File: src/rtl/alu_ser_pkg.sv
// rtl/alu_ser_pkg.sv - shared types and constants for the ALU result serializer
//
// Purpose: serializer FSM state type, frame length helper and byte-index width.
// Ports: none (package).

package alu_ser_pkg;

  typedef enum logic {
    IDLE = 1'b0,
    SEND = 1'b1
  } ser_state_e;

  // Byte index register width; comfortably covers any practical frame length.
  localparam int unsigned IDX_W = 8;

  // Bytes per frame: result bytes plus an optional trailing carry byte.
  function automatic int unsigned nbytes(input int unsigned out_width,
                                         input int unsigned send_carry);
    return (out_width / 8) + ((send_carry != 0) ? 1 : 0);
  endfunction

endpackage

File: src/rtl/alu_res_holdbuf.sv
// rtl/alu_res_holdbuf.sv - one-entry holding buffer for a formatted result frame
//
// Purpose: holds one frame that arrived while another frame is being sent.
// Ports:
//   clk, rst   clock and synchronous active-high reset
//   load_i     write data_i into the slot (wins over pop_i; slot stays full)
//   pop_i      release the slot
//   data_i     frame to store
//   data_o     stored frame
//   full_o     slot occupied

module alu_res_holdbuf #(
  parameter int unsigned W = 24
) (
  input  logic         clk,
  input  logic         rst,
  input  logic         load_i,
  input  logic         pop_i,
  input  logic [W-1:0] data_i,
  output logic [W-1:0] data_o,
  output logic         full_o
);

  logic [W-1:0] data_q;
  logic         full_q;

  always_ff @(posedge clk) begin
    if (rst) begin
      data_q <= '0;
      full_q <= 1'b0;
    end else begin
      if (load_i) begin
        data_q <= data_i;
        full_q <= 1'b1;
      end else if (pop_i) begin
        full_q <= 1'b0;
      end
    end
  end

  assign data_o = data_q;
  assign full_o = full_q;

endmodule

File: src/rtl/alu_result_serializer.sv
// rtl/alu_result_serializer.sv - streams ALU results as LSB-first bytes over valid/ready
//
// Purpose: captures each rising edge of res_valid, formats the result (plus optional
// carry byte) into a frame and sends it byte by byte; one further result may wait in
// a holding buffer, later ones are dropped and counted.
// Ports:
//   clk, rst      clock and synchronous active-high reset
//   res_in        result word; carry_in carry bit; res_valid level-valid flag
//   tx_data       byte out; tx_valid byte valid; tx_ready downstream accept
//   busy          frame in progress or entry pending
//   frame_done    pulse after the last byte of a frame is transferred
//   drop_pulse    pulse when a result is discarded; drop_count saturating drop tally

module alu_result_serializer
  import alu_ser_pkg::*;
#(
  parameter int unsigned OUT_WIDTH  = 16,
  parameter bit          SEND_CARRY = 1'b1
) (
  input  logic                 clk,
  input  logic                 rst,
  input  logic [OUT_WIDTH-1:0] res_in,
  input  logic                 carry_in,
  input  logic                 res_valid,
  output logic [7:0]           tx_data,
  output logic                 tx_valid,
  input  logic                 tx_ready,
  output logic                 busy,
  output logic                 frame_done,
  output logic                 drop_pulse,
  output logic [7:0]           drop_count
);

  localparam int unsigned     NBYTES   = nbytes(OUT_WIDTH, 32'(SEND_CARRY));
  localparam int unsigned     FW       = NBYTES * 8;
  localparam logic [IDX_W-1:0] LAST_IDX = IDX_W'(NBYTES - 1);

  ser_state_e       state_q, state_d;
  logic [IDX_W-1:0] idx_q, idx_d;
  logic [FW-1:0]    act_q, act_d;
  logic             prev_valid_q;
  logic             done_q, done_d;
  logic             drop_q, drop_d;
  logic [7:0]       dcnt_q, dcnt_d;

  logic [FW-1:0]    new_frame;
  logic [FW-1:0]    hb_data;
  logic             hb_full;
  logic             hb_load;
  logic             hb_pop;
  logic             new_res;
  logic             xfer;
  logic             last_byte;

  // Frame is formatted at capture time so the active register is a plain
  // right-shift register: the byte on the wire is always its low byte.
  generate
    if (SEND_CARRY) begin : g_carry
      assign new_frame = {7'b0, carry_in, res_in};
    end else begin : g_nocarry
      logic unused_carry;
      assign unused_carry = carry_in;
      assign new_frame    = res_in;
    end
  endgenerate

  assign new_res   = res_valid & ~prev_valid_q;
  assign tx_valid  = (state_q == SEND);
  assign xfer      = tx_valid & tx_ready;
  assign last_byte = (idx_q == LAST_IDX);

  alu_res_holdbuf #(
    .W (FW)
  ) u_holdbuf (
    .clk    (clk),
    .rst    (rst),
    .load_i (hb_load),
    .pop_i  (hb_pop),
    .data_i (new_frame),
    .data_o (hb_data),
    .full_o (hb_full)
  );

  always_comb begin
    state_d = state_q;
    idx_d   = idx_q;
    act_d   = act_q;
    done_d  = 1'b0;
    drop_d  = 1'b0;
    dcnt_d  = dcnt_q;
    hb_load = 1'b0;
    hb_pop  = 1'b0;

    case (state_q)
      IDLE: begin
        if (new_res) begin
          act_d   = new_frame;
          idx_d   = '0;
          state_d = SEND;
        end
      end

      SEND: begin
        if (xfer) begin
          if (!last_byte) begin
            idx_d = idx_q + 1'b1;
            act_d = act_q >> 8;
          end else begin
            done_d = 1'b1;
            idx_d  = '0;
            if (hb_full) begin
              // Promote the waiting frame; a simultaneous new result
              // takes over the slot being freed.
              act_d   = hb_data;
              hb_pop  = 1'b1;
              hb_load = new_res;
            end else if (new_res) begin
              act_d = new_frame;
            end else begin
              act_d   = '0;
              state_d = IDLE;
            end
          end
        end

        // Results not already absorbed by the end-of-frame handling above.
        if (new_res && !(xfer && last_byte)) begin
          if (!hb_full) begin
            hb_load = 1'b1;
          end else begin
            drop_d = 1'b1;
            if (dcnt_q != 8'hFF) begin
              dcnt_d = dcnt_q + 8'd1;
            end
          end
        end
      end

      default: state_d = IDLE;
    endcase
  end

  always_ff @(posedge clk) begin
    if (rst) begin
      state_q      <= IDLE;
      idx_q        <= '0;
      act_q        <= '0;
      prev_valid_q <= 1'b0;
      done_q       <= 1'b0;
      drop_q       <= 1'b0;
      dcnt_q       <= 8'h00;
    end else begin
      state_q      <= state_d;
      idx_q        <= idx_d;
      act_q        <= act_d;
      prev_valid_q <= res_valid;
      done_q       <= done_d;
      drop_q       <= drop_d;
      dcnt_q       <= dcnt_d;
    end
  end

  assign tx_data    = tx_valid ? act_q[7:0] : 8'h00;
  assign busy       = tx_valid | hb_full;
  assign frame_done = done_q;
  assign drop_pulse = drop_q;
  assign drop_count = dcnt_q;

endmodule

File: config.mk
export PLATFORM = ihp-sg13g2
export DESIGN_NAME = alu_result_serializer
export DESIGN_NICKNAME = d
export VERILOG_FILES = /design/src/rtl/alu_ser_pkg.sv /design/src/rtl/alu_res_holdbuf.sv /design/src/rtl/alu_result_serializer.sv
export SDC_FILE = /design/constraint.sdc
export NUM_CORES = 1
export LEC_CHECK = 0
export BUFFER_PORTS_ARGS = -buffer_cell sg13g2_buf_2
export CAP_MARGIN = 20
export CORE_ASPECT_RATIO = 1.4
export CORE_MARGIN = 20
export CORE_UTILIZATION = 55
export DETAILED_ROUTE_END_ITERATION = 8
export MAX_ROUTING_LAYER = Metal4
export PLACE_DENSITY = 0.85
export SYNTH_ARGS = -nofsm -noshare
export SYNTH_HDL_FRONTEND = slang
export SYNTH_SLANG_ARGS = --single-unit
File: constraint.sdc
create_clock -name clk -period 1.6 [get_ports clk]
set_input_delay 0.32 -clock clk [delete_from_list [all_inputs] [get_ports clk]]
set_output_delay 0.32 -clock clk [all_outputs]
set_load 0.01 [all_outputs]
==> flow_summary.ini, run 1 <==
[global_routing]
grt_start_max_net_pins = 9
grt_pass1_vias = 2353
antenna_found_initial = 0
grt_pass1_wl_mm = 14.5
grtUsageTotal = 0.0959
gr-total-overflow = 0

[floorplanning]
die_x_um = 121
taps = 0
initial_core_util = 0.573
dieHeight_um = 154
row_count = 29
num_io_pins = 41
core_area_mm2 = 0.00889
die_area_mm2 = 0.0187

[clock_tree]
cts_tree = built
htreeDepth = 3
cts_made_buffers = 9
root_buffer = buf_4
cts_buffer_depth = 2
clk_pin_slew_ps = 50
insertion_delay_ps = 230
cts_setup_buffers = 0
holdBufCountCts = 0
clock-sinks = 55
cts-resized-gates = 0

[routing]
wl_per_cell_um = 22.2
drc = 0
firstDrtPassIters = 4
ant_nets = 0
wirelength_mm = 9.09
drtIter0Drc = 164
viasPerCell = 5.62
num_vias = 2303

[cells_and_area]
multi_input_area_mm2 = 0.00207
nFillCells = 479
final_nets = 432
drive_gt1_frac = 0.144
area_growth_pct = 15.9
n_antenna_cell = 0
register_area_mm2 = 0.00269

[setup_path]
r2r_setup_slack_ps = 140
reg2reg_from = idx_q[0]
setup.worst_path.start_class = flop
crit_arrival_ps = 1560
worst-path-max-fanout = 8
path_class = reg2reg
rr_worst_depth = 6
worstSetupEndpointType = flop
r2r-end = u_holdbuf.data_o[9]
required_ps = 1700

[placement]
io_buffers = 40
dp_hpwl_mm = 7.24
gp_congestion = 0.601

[worst_hold_path]
hp-class = in2reg
hold_depth = 2
hold_start = rst
holdPathEnd = prev_valid_q

[timing]
tightest_slew_ps = 401
min_period_over_period = 0.914
setup_viol = 0
max_freq_mhz = 684
hold_ws_ps = 244
relSlewSlack = 0.840
fin_worst_skew_ps = 5.45
setup_tns_ps = 0
drv_fanout = 0
rsz0062_at_grt = no
finalCriticalPeriod_ps = 1460
hold_violations = 0
drv_slew = 0

[synthesis]
ys_types = 34
syn_area_per_cell_um2 = 17.1
synthFlopType = dfrbpq_1
yosys.area.top_type_share = 0.529
synth_cells = 298
yosysTopAreaCell = dfrbpq_1
ys.warnings.count = 1
ys_seq_elements = 55
yosysSeqAreaShare = 0.529
synthTopCellsByArea = dfrbpq_1 53%, nand2_1 7.0%, a21oi_1 5.5%
synth_area_mm2 = 0.00509

[flow_run]
drv_cap = 0

[power_and_ir_drop]
power.leakage_nw = 205
ir_drop_uv = 7450
power.density_mw_per_mm2 = 447

[run_status]
status = complete, no violations
cell usage after synthesis, types with 5 or more instances:
cell	count
a21oi_1	31
a221oi_1	17
and2_1	12
buf_1	7
buf_8	5
dfrbpq_1	55
inv_1	8
nand2_1	49
nand2b_1	5
nor2_1	26
nor3_1	7
o21ai_1	24
xnor2_1	6
worst max-delay path by stage:
| stage | depth (start not counted) | end | slack [ps] | startpoint |
|---|---|---|---|---|
| final | 6 | u_holdbuf.data_o[9] | 140 | idx_q[0] |
| after global placement | 6 | act_q[6] | 180 | idx_q[0] |
| after floorplan | 7 | act_q[16] | 390 | idx_q[5] |
| after detailed placement | 6 | act_q[16] | 100 | idx_q[0] |
| after global routing | 6 | u_holdbuf.data_o[2] | 60 | idx_q[0] |
| after CTS | 6 | act_q[16] | 80 | idx_q[0] |
layout make-up:
cell class | count | share of cell area
tie cells | 55 | 0.0677
inverters | 8 | 0.00738
clock buffers | 9 | 0.0221
flip-flops and latches | 55 | 0.457
repair buffers | 67 | 0.0950
clock inverters | 1 | 0.000923
multi-input cells | 215 | 0.350
metal layers:
layer	part of all wire	global-route usage	routed length, um	up-vias
Metal2	0.57	0.194	5190	998
Metal1	-	-	-	1243
Metal5	0	-	0	-
Metal3	0.39	0.0940	3560	62
Metal4	0.038	0	346	0
cell families (layout without fill, tap and decap cells):
logic type,Yosys count,in the layout,share of synthesized area
buffers and inverters,27,85,0.0634
AND/OR/NAND/NOR,130,130,0.221
XOR/XNOR,9,9,0.0257
flip-flops,55,55,0.529
multiplexers,3,3,0.0107
other,1,55,0.00143
AO/OA/AOI/OAI,73,73,0.149
metrics by stage:
stage	cells	instance area, um^2	total power, mW	util	worst slack [ps]
5_1_grt	410	5900	2.73	0.664	57.2
3_5_place_dp	397	5740	2.17	0.646	101
3_3_place_gp	397	5740	2.16	0.646	182
4_1_cts	407	5880	2.65	0.661	77.4
6_report	410	5900	2.64	0.664	138
2_1_floorplan	352	5480	2.11	-	387
flip-flops by register name, summed over array words and instances (netlist names):
register,cells
act_q,17
u_holdbuf.data_o,17
drop_count,8
idx_q,8
drop_pulse,1
frame_done,1
prev_valid_q,1
tx_valid,1
u_holdbuf.full_o,1
placed cells by master (no fill, tap or decap), drive strengths merged, types with 6 or more instances in the layout:
cell type  count
a21oi         31
xnor2          6
nor4           6
tiehi         55
o21ai         24
nand2b         6
dfrbpq        55
nor2          29
inv            9
nor3           7
a221oi        17
nand2         49
buf           76
and2          12
critical path, cell delays in order, from the launching register on:
cell,delay [ps]
dfrbpq_1,250
or4_2,270
nor4_2,200
mux2_1,250
buf_1,180
nand2_1,90
a21oi_1,90
power breakdown:
| group | internal, mW | switching, mW |
|---|---|---|
| Sequential | 1.93 | 0.0254 |
| Combinational | 0.0710 | 0.125 |
| Clock | 0.209 | 0.281 |
No activity file was read; power rests on OpenSTA's default activity.
==> run 2: changes to the inputs <==
--- a/config.mk
+++ b/config.mk
@@ -5,6 +5,7 @@
 export SDC_FILE = /design/constraint.sdc
 export NUM_CORES = 1
 export LEC_CHECK = 0
+export ABC_AREA = 1
 export BUFFER_PORTS_ARGS = -buffer_cell sg13g2_buf_2
 export CAP_MARGIN = 20
 export CORE_ASPECT_RATIO = 1.4
==> run 2 against run 1 <==
Net effect:
- clock power hardly changed
- power grew 5.0%
- wire length increased by 9.3%
- sequential power about the same
- final cell count rose by 23%
- critical path depth up 3
- utilization up 1.3 points
- clock skew barely moved
- critical path type unchanged
- highest routed layer unchanged
==> flow_summary.ini, run 2 <==
[worst_hold_path]
hp-class = in2reg

[timing]
finalCriticalPeriod_ps = 1380
min_period_over_period = 0.865
rsz0062_at_grt = no
layout_setup_ws_ps = 215
drv_slew = 0
max_freq_mhz = 722
drv_fanout = 0
setup_tns_ps = 0
fin_worst_skew_ps = 5.79
setup_viol = 0
tightest_slew_ps = 239
hold_violations = 0
relSlewSlack = 0.905

[placement]
gp_congestion = 0.621
io_buffers = 40
dp_cells = 494
preCtsSetupSlack_ps = 81.0
dp_hpwl_mm = 7.94

[synthesis]
ys_seq_elements = 55
yosys.area.top_type_share = 0.506
syn_area_per_cell_um2 = 13.8
yosysSeqAreaShare = 0.506
synth_common_cells = 63 x nand2_1, 56 x inv_1, 55 x dfrbpq_1
ys_types = 20
yosysTopAreaCell = dfrbpq_1
synthTopCellsByArea = dfrbpq_1 51%, nand2_1 8.6%, nor2_1 5.9%
ys.warnings.count = 1
synth_cells = 385
synthFlopType = dfrbpq_1
yosysMostFrequentCell = nand2_1
synth_area_mm2 = 0.00533

[global_routing]
grt_pass1_vias = 2629
gr-total-overflow = 0
grt_pass1_wl_mm = 16.0
grt_start_max_net_pins = 9
antenna_found_initial = 0
grtUsageTotal = 0.104

[routing]
dr_wl_metal4_um = 426
wl_per_cell_um = 19.7
drc = 0
firstDrtPassIters = 4
ant_nets = 0
num_vias = 2622
metal2Wirelength_mm = 5.95
route.metal3.wl_mm = 3.57
wirelength_mm = 9.94
drtIter0Drc = 140
viasPerCell = 5.20

[setup_path]
required_ps = 1710
setup.worst_path.start_class = flop
slowest_stage = dfrbpq_1
crit_top_cell = nand2_1
critical-path-top-delay-family = simple AND/OR/NAND/NOR gates
worstSetupEndpointType = flop
worst-path-max-fanout = 8
worst-path-buf-inv = 1
crit_arrival_ps = 1500
crit_chain = nand3_1 > nor2b_1 > nand2_1 > nor2_1 > a21oi_2 > buf_1 > nand2_1 > nand2_1 > nor2_1
path_class = reg2reg
crit_path_max_incr_delay_ps = 240

[floorplanning]
die_area_mm2 = 0.0193
num_io_pins = 41
core_area_mm2 = 0.00936
initial_core_util = 0.569
dieHeight_um = 156
die_x_um = 123
row_count = 30
taps = 0

[power_and_ir_drop]
ir_drop_uv = 5830
netSwitchingFraction = 0.177
intPower_mw = 2.28
clockPowerShare = 0.177
power.leakage_nw = 210
totalPowerFinal_mw = 2.77
switching_power_mw = 0.491
p_seq_frac = 0.713
comb_power_share = 0.110
power.density_mw_per_mm2 = 438

[clock_tree]
clk_pin_slew_ps = 50
cts_setup_buffers = 0
htreeDepth = 3
clock-sinks = 55
insertion_delay_ps = 240
cts_buffer_depth = 2
root_buffer = buf_4
cts_tree = built
cts-resized-gates = 0
holdBufCountCts = 0
cts_made_buffers = 9

[cells_and_area]
mostFrequentLayoutCell = nand2_1
area_growth_pct = 18.9
final_cells = 504
n_antenna_cell = 0
fin_util = 0.677
most-common-layout-cells = 63 x nand2_1, 57 x inv_1, 55 x dfrbpq_1, 55 x tiehi, 43 x nor2_1
drive_gt1_frac = 0.135
final_nets = 526

[flow_run]
drv_cap = 0

[run_status]
status = complete, no violations
[run 2: power by group through the flow]
stage	sequential [mW]	combinational, mW	clock [mW]
detailed placement	2.00	0.299	0
floorplan	1.99	0.203	0
finish	1.98	0.304	0.490
global route	1.98	0.343	0.558
CTS	1.98	0.301	0.507
global placement	2.00	0.290	0
[run 2: metrics by stage]
| step | instance area, um^2 | hold WS (ps) |
|---|---|---|
| after floorplan | 5720 | 274 |
| after global placement | 6200 | 281 |
| after detailed placement | 6200 | 290 |
| after CTS | 6340 | 236 |
| after global routing | 6340 | 221 |
| final | 6340 | 247 |
[run 2: logic make-up after synthesis]
group	synth area share
other	0.00136
AOI/OAI and AO/OA	0.125
xor gates and xnor gates	0.00272
buffers and inverters	0.0807
DFF	0.506
and+or+nand+nor	0.284
[run 2: layout make-up]
cell class | count | area [um^2]
inverters | 56 | 305
repair buffers | 71 | 606
clock inverters | 1 | 5.44
flip-flops and latches | 55 | 2690
fillers | 517 | 3030
tie cells | 55 | 399
multi-input cells | 257 | 2200
clock buffers | 9 | 131
[run 2: metal layers]
layer   GRT usage  vias to the layer above  share of wire
Metal5          -                        -              0
Metal4    0.00352                        0          0.043
Metal3     0.0948                       82           0.36
Metal2      0.216                     1108           0.60
Metal1          -                     1432              -
[run 2: worst paths after layout]
| path | slack (ps) | endpoint | startpoint | cells past startpoint |
|---|---|---|---|---|
| worst max-delay path | 220 | drop_count[3] | drop_count[0] | 9 |
| worst max register to register | 220 | drop_count[3] | drop_count[0] | 9 |
| worst min-delay path | 250 | prev_valid_q | res_valid | 3 |
| worst min register to register | 300 | drop_count[2] | drop_count[2] | 2 |
[run 2: worst register-to-register path: stages (launching register included)]
cell,delay (ps)
dfrbpq_1,240
nand3_1,110
nor2b_1,140
nand2_1,120
nor2_1,190
a21oi_2,110
buf_1,160
nand2_1,60
nand2_1,50
nor2_1,80
==> run 3: changes to the inputs <==
==> constraint.sdc (replaced) <==
create_clock -name clk -period 1.6 [get_ports clk]
set_input_delay 0 -clock clk [delete_from_list [all_inputs] [get_ports clk]]
set_output_delay 0 -clock clk [all_outputs]
set_load 0.01 [all_outputs]
==> run 3 against run 2 <==
Net effect:
- clock-buffer cell count unchanged
- clock power increased by 1%
- sequential cell count unchanged
- combinational power increased by 6.9%
- via count increased by 3.0%
- sequential share of layout area decreased by 1.6 points
- largest power group unchanged
- highest routed layer unchanged
==> flow_summary.ini, run 3 (synthesis gave the netlist of run 2 again) <==
[run_status]
status = complete, no violations

[cells_and_area]
mostFrequentLayoutCell = nand2_1
most-common-layout-cells = 63 x nand2_1, 57 x inv_1, 55 x dfrbpq_1, 55 x tiehi, 43 x nor2_1
final_nets = 542
area_growth_pct = 23.7
multi_input_area_mm2 = 0.00220
nFillCells = 471
register_area_mm2 = 0.00269
n_antenna_cell = 0
final_cells = 520
drive_gt1_frac = 0.129

[setup_path]
required_ps = 1710
crit_arrival_ps = 1520
crit_path_max_incr_delay_ps = 350
setup.worst_path.start_class = input port
worstSetupEndpointType = flop
crit_chain = dlygate4sd3_1 > buf_2 > inv_1 > nor2_1 > inv_1 > nor2_1 > nor2_1 > inv_1 > buf_1 > buf_1 > o21ai_1 > a21oi_1
critical-path-top-delay-family = buffers and inverters
path_class = in2reg
worst-path-buf-inv = 7
worst-path-max-fanout = 6
slowest_stage = dlygate4sd3_1

[routing]
ant_nets = 0
wirelength_mm = 9.93
drtIter0Drc = 122
wl_per_cell_um = 19.1
num_vias = 2701
firstDrtPassIters = 4
drc = 0
viasPerCell = 5.19

[timing]
rsz0062_at_grt = no
finalCriticalPeriod_ps = 1410
hold_violations = 0
hold_ws_ps = 18.1
tightest_slew_ps = 228
drv_fanout = 0
setup_tns_ps = 0
setup_viol = 0
drv_slew = 0
min_period_over_period = 0.880
fin_worst_skew_ps = 6.22
relSlewSlack = 0.909
max_freq_mhz = 710

[floorplanning]
die_x_um = 123
initial_core_util = 0.569
die_area_mm2 = 0.0193
core_area_mm2 = 0.00936
dieHeight_um = 156
row_count = 30
taps = 0
num_io_pins = 41

[clock_tree]
cts_made_buffers = 9
root_buffer = buf_4
holdBufCountCts = 16
clk_pin_slew_ps = 50
cts_tree = built
clock-sinks = 55
cts_buffer_depth = 2
cts_setup_buffers = 0
insertion_delay_ps = 240
htreeDepth = 3
cts-resized-gates = 0

[worst_hold_path]
hp-class = in2reg

[placement]
io_buffers = 40
gp_congestion = 0.627
dp_cells = 493
dp_hpwl_mm = 7.88

[power_and_ir_drop]
totalPowerFinal_mw = 2.80
ir_drop_uv = 4250
power.leakage_nw = 206
power.density_mw_per_mm2 = 424

[global_routing]
grtUsageTotal = 0.103
gr-total-overflow = 0
grt_start_max_net_pins = 9
antenna_found_initial = 0
grt_pass1_wl_mm = 16.3
grt_pass1_vias = 2720

[flow_run]
drv_cap = 0
==> run 3: cell count changes in the layout (fill, tap and decap cells not counted) <==
cell,delta
dlygate4sd3_1,+17
buf_8,-1
==> run 3: per-layer routing <==
metal	vias up	routed length, um	part of all wire	GRT usage
Metal4	0	456	0.046	0.00101
Metal3	81	3660	0.37	0.0953
Metal2	1155	5810	0.59	0.216
Metal1	1465	-	-	-
Metal5	-	0	0	-
==> run 3: worst paths after layout <==
kind | from | endpoint | slack (ps) | cells past startpoint
setup / recovery | res_valid | act_q[7] | 190 | 12
hold / removal | res_in[3] | act_q[3] | 20 | 3
setup reg to reg | drop_count[0] | drop_count[3] | 210 | 9
hold reg to reg | drop_count[2] | drop_count[2] | 310 | 2
==> run 3: layout make-up <==
class                   count  share of cell area
clock buffers               9              0.0198
clock inverters             1            0.000826
inverters                  56              0.0463
multi-input cells         257               0.333
flip-flops and latches     55               0.409
tie cells                  55              0.0606
repair buffers             87               0.131
==> run 3: power by group <==
group / internal [mW] / switching [mW]
clock network: 0.209 / 0.285
registers: 1.95 / 0.0256
logic: 0.138 / 0.187
==> run 3: worst min-delay path, delay by kind of cell <==
kind	cells	cell delay, ps
buf+inv	1	70
compound gates	2	160
==> run 3: per-stage QoR <==
step	cell area (um^2)	util	setup WS (ps)
2_1_floorplan	5720	-	490
3_3_place_gp	6180	0.660	273
3_5_place_dp	6180	0.660	259
4_1_cts	6570	0.702	194
5_1_grt	6590	0.704	25.5
6_report	6590	0.704	192
